### config.mk
export PLATFORM = asap7
export DESIGN_NAME = inst_fetch_unit
export DESIGN_NICKNAME = d
export VERILOG_FILES = /design/src/rtl/inst_fetch_unit.sv
export SDC_FILE = /design/constraint.sdc
export NUM_CORES = 1
export LEC_CHECK = 0
export ABC_AREA = 0
export BUFFER_PORTS_ARGS = -buffer_cell BUFx2_ASAP7_75t_R
export CAP_MARGIN = 20
export CORE_ASPECT_RATIO = 0.9
export CORE_MARGIN = 1.2
export CORE_UTILIZATION = 45
export CORNER = WC
export CTS_CLUSTER_DIAMETER = 5
export CTS_CLUSTER_SIZE = 14
export DETAILED_ROUTE_END_ITERATION = 10
export PLACE_DENSITY = 0.72
export SETUP_SLACK_MARGIN = 50.0
export SLEW_MARGIN = 0
export SYNTH_ARGS = -nofsm -noshare
export SYNTH_HDL_FRONTEND = slang
export SYNTH_SLANG_ARGS = --single-unit
### constraint.sdc
# times in ps, capacitances in fF
create_clock -name clk -period 965 [get_ports clk]
set_input_delay 48.25 -clock clk [delete_from_list [all_inputs] [get_ports clk]]
set_output_delay 48.25 -clock clk [all_outputs]
set_load 1 [all_outputs]
### src/rtl/inst_fetch_unit.sv
// Fetch stage and PC sequencer: one instruction in flight, fetched over a req/ack
// handshake, held for the decoder, and retired into a new PC chosen by jump/branch.
module inst_fetch_unit #(
   parameter logic [31:0] RESET_PC = 32'h0000_3000
) (
   input  logic        clk,
   input  logic        rst,
   output logic        imem_req,
   output logic [31:0] imem_addr,
   input  logic        imem_ack,
   input  logic [31:0] imem_rdata,
   output logic [31:0] inst,
   output logic        inst_valid,
   output logic [31:0] pc,
   output logic [31:0] pc_plus4,
   input  logic [1:0]  Jump,
   input  logic        Branch,
   input  logic        zero,
   input  logic [31:0] reg_target,
   input  logic        retire,
   output logic        align_err,
   output logic [31:0] retired_cnt
);

   typedef enum logic [1:0] {
      S_IDLE = 2'd0,
      S_REQ  = 2'd1,
      S_EXEC = 2'd2
   } state_t;

   state_t      state_r;
   state_t      state_s;
   logic [31:0] pc_r;
   logic [31:0] inst_r;
   logic [31:0] cnt_r;
   logic        align_err_r;
   logic [31:0] next_pc_s;
   logic [31:0] br_off_s;
   logic        align_set_s;
   logic        do_ack_s;
   logic        do_retire_s;

   // Handshake sequencing; ack and retire only count in their own state.
   always_comb begin
      state_s     = state_r;
      do_ack_s    = 1'b0;
      do_retire_s = 1'b0;
      case (state_r)
         S_IDLE: state_s = S_REQ;
         S_REQ: begin
            if (imem_ack) begin
               state_s  = S_EXEC;
               do_ack_s = 1'b1;
            end else begin
               state_s = S_REQ;
            end
         end
         S_EXEC: begin
            if (retire) begin
               state_s     = S_REQ;
               do_retire_s = 1'b1;
            end else begin
               state_s = S_EXEC;
            end
         end
         default: state_s = S_IDLE;
      endcase
   end

   // Next-PC selection: jump beats branch, Jump==3 falls through to sequential.
   always_comb begin
      br_off_s    = {{14{inst_r[15]}}, inst_r[15:0], 2'b00};
      align_set_s = 1'b0;
      if (Jump == 2'd1) begin
         next_pc_s = {pc_plus4[31:28], inst_r[25:0], 2'b00};
      end else if (Jump == 2'd2) begin
         next_pc_s   = {reg_target[31:2], 2'b00};
         align_set_s = |reg_target[1:0];
      end else if (Branch && zero) begin
         next_pc_s = pc_plus4 + br_off_s;
      end else begin
         next_pc_s = pc_plus4;
      end
   end

   // State, PC, instruction latch, retire counter and alignment pulse.
   always_ff @(posedge clk) begin
      if (rst) begin
         state_r     <= S_IDLE;
         pc_r        <= RESET_PC;
         inst_r      <= 32'h0000_0000;
         cnt_r       <= 32'h0000_0000;
         align_err_r <= 1'b0;
      end else begin
         state_r     <= state_s;
         align_err_r <= do_retire_s & align_set_s;
         if (do_ack_s) begin
            inst_r <= imem_rdata;
         end
         if (do_retire_s) begin
            pc_r  <= next_pc_s;
            cnt_r <= cnt_r + 32'd1;
         end
      end
   end

   assign imem_req    = (state_r == S_REQ);
   assign inst_valid  = (state_r == S_EXEC);
   assign imem_addr   = pc_r;
   assign pc          = pc_r;
   assign pc_plus4    = pc_r + 32'd4;
   assign inst        = inst_r;
   assign align_err   = align_err_r;
   assign retired_cnt = cnt_r;

endmodule

==> results of run 1 <==
-- per-layer routing --
metal | vias up | global-route usage [%] | wire length [um]
M1 | 4095 | - | -
M2 | 5711 | 25.6 | 1310
M3 | 794 | 20.3 | 1510
M4 | 148 | 3.43 | 438
M5 | 0 | 3.00 | 146
M6 | 0 | 0 | 0
M7 | - | 0 | 0
-- path summary, 6_finish.rpt --
path | cells past startpoint | slack, ps | start | endpoint
setup / recovery | 12 | 73 | retired_cnt[6] | retired_cnt[31]
hold reg to reg | 1 | 98 | imem_addr[31] | imem_addr[31]
hold / removal | 4 | 7 | reg_target[19] | imem_addr[19]
setup reg to reg | 12 | 73 | retired_cnt[6] | retired_cnt[31]
-- flip-flops by register name, indices dropped and copies added, names as in the netlist --
signal,cells
align_err,1
state_r,2
retired_cnt,32
inst,32
imem_addr,30
-- power groups by stage --
stage | Clock [uW] | Sequential [uW] | Combinational, uW
after global routing | 68.0 | 103 | 63.8
final | 64.9 | 103 | 60.9
after global placement | 0 | 107 | 58.3
after floorplan | 0 | 104 | 50.2
after CTS | 65.8 | 103 | 60.7
after detailed placement | 0 | 107 | 58.5
-- kinds of logic (layout without fill, tap and decap cells) --
logic type | after synthesis | count (layout) | share of synthesized area, %
AOI/OAI and AO/OA | 283 | 283 | 27.0
xor gates and xnor gates | 67 | 67 | 8.52
and+or+nand+nor | 375 | 375 | 27.8
DFF | 97 | 97 | 22.4
buffers and inverters | 285 | 444 | 13.5
adders and majority gates | 6 | 6 | 0.740
other | 1 | 6 | 0.0347
-- synth_stat cells (7+ instances only) --
cell type	n	area share, %
BUFx2	146	8.4
INVx1	131	4.5
DFFHQNx1	97	22
NAND2x1	82	5.7
OA211x2	78	7.2
XNOR2x2	60	7.6
OA21x2	55	4.5
OR3x1	54	3.7
AO21x1	51	3.5
AND2x2	50	3.5
AND3x1	46	3.2
OR2x2	33	2.3
OR4x1	31	2.5
NOR2x1	30	2.1
OAI21x1	21	1.9
OR5x1	19	1.8
AO221x1	17	2.0
AND4x1	14	1.1
AOI21x1	14	1.3
NOR3x1	9	1.1
AOI211x1	7	0.97
OA31x2	7	1.2
XOR2x2	7	0.89
-- worst register-to-register path, stage by stage (launching register included) --
cell and delay, ps:
DFFHQNx1 99, OR5x1 93, OR4x1 62, OR5x1 89, OR5x1 91, OR5x1 86
OR2x2 47, OR4x1 74, OR3x1 67, OR3x1 67, NOR2x1 29, AO21x1 33
AND3x1 36
-- cells in the final DEF, fill, tap and decap left out, types with 33 or more instances in the layout --
| cell type | n |
|---|---|
| AO21x1 | 51 |
| DFFHQNx1 | 96 |
| NAND2x1 | 82 |
| OR3x1 | 54 |
| AND2x2 | 50 |
| OA21x2 | 55 |
| XNOR2x2 | 60 |
| OR2x2 | 33 |
| INVx1 | 129 |
| OA211x2 | 78 |
| BUFx2 | 293 |
| AND3x1 | 46 |
-- through the flow --
step,instances,total power [uW],cell area [um2]
floorplan,1119,155,126
detailed placement,1334,165,137
finish,1394,229,142
global placement,1334,165,137
global route,1394,235,142
CTS,1386,229,142
-- cell type report --
cell class              instances  area [um2]  share of cell area [%]
multi-input cells             731        80.8                    56.7
flip-flops and latches         97        28.3                    19.9
repair buffers                294        21.5                    15.1
inverters                     134        5.95                    4.18
well taps                     116        3.38                    2.37
clock buffers                  12        1.68                    1.18
clock inverters                 4       0.642                   0.450
tie cells                       6       0.262                   0.184
-- repair_timing --
action                                 4_1_cts  5_1_grt
setup endpoints to repair                    0        5
resized for setup                            0        1
endpoints found under the hold margin       35        1
setup buffers                                0        7
hold buffers                                36        1
==> metrics.md, run 1 <==
| Metric | Value |
|---|---|
| Status | `complete, no violations` |
| Finished Core Util | `51.8%` |
| DR vias/cell | `7.71` |
| Worst path max stage delay | `99 ps` |
| Post-route setup slack | `73.1 ps` |
| Cell Pwr Density | `1600 nW/um2` |
| Clock Power Share | `28.4%` |
| Htree depth | `3` |
| Antenna-violating nets left | `0` |
| Part of the Yosys area used for sequential elements | `22.4%` |
| Area grow syn2layout | `13.0%` |
| Power share of the combinational group | `26.6%` |
| Most used DFF post-synth | `DFFHQNx1` |
| Cell Rows | `58` |
| Root buf cell | `BUFx4` |
| Syn avg cell area | `0.113 um2` |
| Die Ht | `18.3 um` |
| Ys async rst share | `0%` |
| Leakage power | `2.00 uW` |
| N_diodes | `0` |
| Post-route DRC | `0` |
| Worst path slowest cell | `DFFHQNx1` |
| Final max-slew violation count | `0` |
| Final Cycle Share | `92.4%` |
| Die area | `366 um2` |
| Critical Path RT | `1045 ps` |
| CTS max path bufs | `2` |
| RSZ-0062 raised after global routing | `no` |
| Hold Worst Slack | `6.74 ps` |
| Core area | `275 um2` |
| Die width | `20.0 um` |
| TritonCTS clock tree | `built` |
| Hold WC Path Type | `primary input to flop` |
| Largest net degree at the start of global routing | `66` |
| Crit Path Category | `flop to flop` |
| Worst slew margin | `27.9%` |
| RePlAce Congestion | `0.580` |
| Post-synthesis cell count | `1114` |
| Yosys warning count | `1` |
| Worst-path fanout max | `4` |
| Fill cells | `1511` |
| Fmax | `1120 MHz` |
| Worst path top cell family by delay | `simple AND/OR/NAND/NOR gates` |
| Worst Skew | `8.73 ps` |
| Post-synthesis sequential element count | `97` |
| Net Sw Power | `69.9 uW` |
| Final Critical Period | `892 ps` |
| Grt ovf | `0` |
| Vias in the first global route | `9628` |
| Switching Fraction | `30.6%` |
| Max-Cap Viols | `0` |
| CP Capture Type | `flop` |
| DRT iter0 DRCs | `299` |
| Drt wl/cell | `2.44 um` |
| WP data arrival | `972 ps` |
| Setup TNS | `0 ps` |
| Final-stage net count | `1347` |
| PortBufs | `228` |
| Drt first pass iters | `5` |
| Clock Latency Late Sink | `101 ps` |
| TritonCTS buffer count | `9` |
| Setup crit start kind | `flop` |
| I/O pin count | `235` |
| Final Hold Fails | `0` |
| Dpl hpwl | `2590 um` |
| Share of layout cells above drive strength 1 | `48.6%` |
| Critical path buffer and inverter count | `0` |
| Pint | `157 uW` |
| Vias post-DR | `10.7k` |
| VDD IR-drop max | `870 uV` |
| Clock sinks | `97` |
| Sequential power share | `45.0%` |
| Pre-CTS setup slack | `68.6 ps` |
| Final WL | `3400 um` |
| Tot GR Track Use | `10.7%` |
| Initial core utilization | `45.9%` |
| Final setup vio count | `0` |
| Cell Area, Synth | `126 um2` |
| First-pass GRT wire length | `5100 um` |
| CP cell instances | `OR5x1 > OR4x1 > OR5x1 > OR5x1 > OR5x1 > OR2x2 > OR4x1 > OR3x1 > OR3x1 > NOR2x1 > AO21x1 > AND3x1` |
| Netlist cell types | `39` |
| Worst Max-Slew Pin Slew | `231 ps` |
| CP dominant cell by count | `OR5x1` |
| Clk pin slew, worst setup/hold paths | `48 ps` |
(Power assumes the default switching activity.)
==> run 2, diff against run 1 <==
ABC_AREA = 1   (was 0)
PLACE_DENSITY = 0.71   (was 0.72)
==> metrics.md, run 2 <==
| Metric | Value |
|---|---|
| Pre-CTS setup slack | `169 ps` |
| Share of layout cells above drive strength 1 | `39.6%` |
| Critical path buffer and inverter count | `2` |
| Multi-input logic area | `88.8 um2` |
| RePlAce Congestion | `0.574` |
| Final setup vio count | `0` |
| Post-route setup slack | `157 ps` |
| Syn avg cell area | `0.108 um2` |
| Crit Path Category | `flop to flop` |
| Drt first pass iters | `4` |
| CP cell instances | `NOR2x2 > NAND2x2 > NOR2x2 > NAND2x2 > NOR2x2 > AOI21x1 > OAI21x1 > NAND2x1 > NAND2x1 > NOR2x1 > INVx1 > NOR3x1 > INVx1 > AOI21x1 > OAI21x1 > AOI21x1 > OAI21x1 > AOI21x1` |
| N_diodes | `0` |
| Netlist cell types | `42` |
| Status | `complete, no violations` |
| Hold Buf Count CTS | `73` |
| Setup Buffers After CTS | `0` |
| Tot GR Track Use | `11.3%` |
| Cell Pwr Density | `1510 nW/um2` |
| Final WL | `3690 um` |
| Hold WC Path Type | `primary input to flop` |
| CP Capture Type | `flop` |
| Clock sinks | `97` |
| Worst Max-Slew Pin Slew | `261 ps` |
| Ranking of synthesized cells by area | `DFFHQNx1, OA21x2, AOI21x1, NOR2x1, NAND2x1` |
| Synth cell count leaders | `INVx1, OA21x2, NOR2x1` |
| Yosys top cell by area | `DFFHQNx1` |
| Worst path slowest cell | `DFFHQNx1` |
| Yosys warning count | `1` |
| FF/Latch Area | `28.3 um2` |
| WP data arrival | `886 ps` |
| Post-synthesis sequential element count | `97` |
| Worst Skew | `8.40 ps` |
| Die Ht | `18.7 um` |
| Cell Area, Synth | `133 um2` |
| Final-stage net count | `1549` |
| Ys async rst share | `0%` |
| Final Critical Period | `808 ps` |
| M2 WL | `1340 um` |
| Dpl hpwl | `2890 um` |
| I/O pin count | `235` |
| Core area | `288 um2` |
| CTS max path bufs | `2` |
| Vias post-DR | `11.5k` |
| Cell Rows | `59` |
| Worst path max stage delay | `116 ps` |
| Area grow syn2layout | `16.8%` |
| Antenna-violating nets left | `0` |
| Final Hold Fails | `0` |
| Clock Latency Late Sink | `103 ps` |
| Worst-path fanout max | `11` |
| Initial core utilization | `46.3%` |
| Worst path top cell family by delay | `simple AND/OR/NAND/NOR gates` |
| PortBufs | `228` |
| TritonCTS buffer count | `9` |
| Final max-slew violation count | `0` |
| M3 WL | `1710 um` |
| Final Cycle Share | `83.7%` |
| Fill cells | `1640` |
| Htree depth | `3` |
| Most common cell in the netlist | `INVx1` |
| Leakage power | `2.12 uW` |
| VDD IR-drop max | `780 uV` |
| CP dominant cell by count | `AOI21x1` |
| Vias in the first global route | `10.7k` |
| DRT iter0 DRCs | `161` |
| Post-route DRC | `0` |
| Part of the Yosys area used for sequential elements | `21.2%` |
| Die area | `385 um2` |
| Top cell type's share of synthesized area | `21.2%` |
| Die width | `20.5 um` |
| Setup TNS | `0 ps` |
| Clk pin slew, worst setup/hold paths | `50 ps` |
| RSZ-0062 raised after global routing | `no` |
| Drt wl/cell | `2.31 um` |
| Critical Path RT | `1043 ps` |
| Max-Cap Viols | `0` |
| Setup crit start kind | `flop` |
| Commonest non-fill, non-tap cell in the layout | `BUFx2` |
| Grt ovf | `0` |
| Hold Worst Slack | `5.58 ps` |
| Worst slew margin | `18.4%` |
| Largest net degree at the start of global routing | `39` |
| Wire length on M4 | `474 um` |
| Post-CTS Resized | `0` |
| Root buf cell | `BUFx4` |
| Most used DFF post-synth | `DFFHQNx1` |
| Post-synthesis cell count | `1231` |
| First-pass GRT wire length | `5570 um` |
| TritonCTS clock tree | `built` |
| Most frequent cells in the layout | `BUFx2, INVx1, OA21x2, NOR2x1, NAND2x1` |
| DR vias/cell | `7.17` |
| Fmax | `1240 MHz` |
run 2: cell types whose count changed after synthesis, sizes merged, moves of 60 or more:
| cell | before | now |
|---|---|---|
| BUF | 151 | 91 |
| OA21 | 55 | 131 |
| AOI21 | 14 | 89 |
| INV | 134 | 207 |
| NOR2 | 30 | 129 |
| OA211 | 78 | 7 |
run 2: metrics by stage:
stage	instances	util [%]	instance area (um2)	total power, uW
3_5_place_dp	1500	51.1	147	169
6_report	1598	54.1	156	235
5_1_grt	1598	54.1	156	242
3_3_place_gp	1500	51.1	147	169
4_1_cts	1589	53.8	155	235
2_1_floorplan	1236	-	134	155
run 2: worst paths after layout:
path / from / to / slack, ps / cells past startpoint
setup reg to reg: imem_addr[2] / imem_addr[28] / 157 / 18
hold reg to reg: retired_cnt[27] / retired_cnt[27] / 92 / 1
hold / removal: reg_target[29] / imem_addr[29] / 6 / 4
setup / recovery: imem_addr[2] / imem_addr[28] / 157 / 18
run 2: cell families after synthesis:
group	share of synthesized area, %
XOR/XNOR	4.58
flip-flops	21.2
buffers and inverters	12.2
other	0.0328
adder cells (fa/ha/maj)	0.699
AND/OR/NAND/NOR	27.8
AO/OA/AOI/OAI	33.5
run 2: layout make-up:
type                    instances  area share [%]
clock buffers                  12            1.05
clock inverters                 4           0.552
inverters                     207            5.91
multi-input cells             835            57.0
flip-flops and latches         97            18.2
well taps                     118            2.21
tie cells                       6           0.168
repair buffers                319            14.9
run 2: worst register-to-register path, delay by kind of cell, from the launching register on:
family / cells / stage delay (ps)
and+or+nand+nor: 9 / 468
AOI/OAI and AO/OA: 7 / 151
DFF: 1 / 116
buffers and inverters: 2 / 49
run 2: report_power, final:
group          switching, uW  leakage, uW  internal (uW)
Clock                   36.5       0.0383           28.2
Combinational           36.2         1.83           30.6
Sequential              3.11        0.252           98.1
run 2: per-layer routing:
| metal | vias to the layer above | part of all wire (%) | GRT usage (%) |
|---|---|---|---|
| M1 | 4430 | - | - |
| M2 | 6055 | 36 | 25.4 |
| M3 | 799 | 46 | 22.5 |
| M4 | 172 | 13 | 4.24 |
| M5 | 0 | 4.4 | 2.90 |
| M6 | 0 | 0 | 0 |
| M7 | - | 0 | 0 |
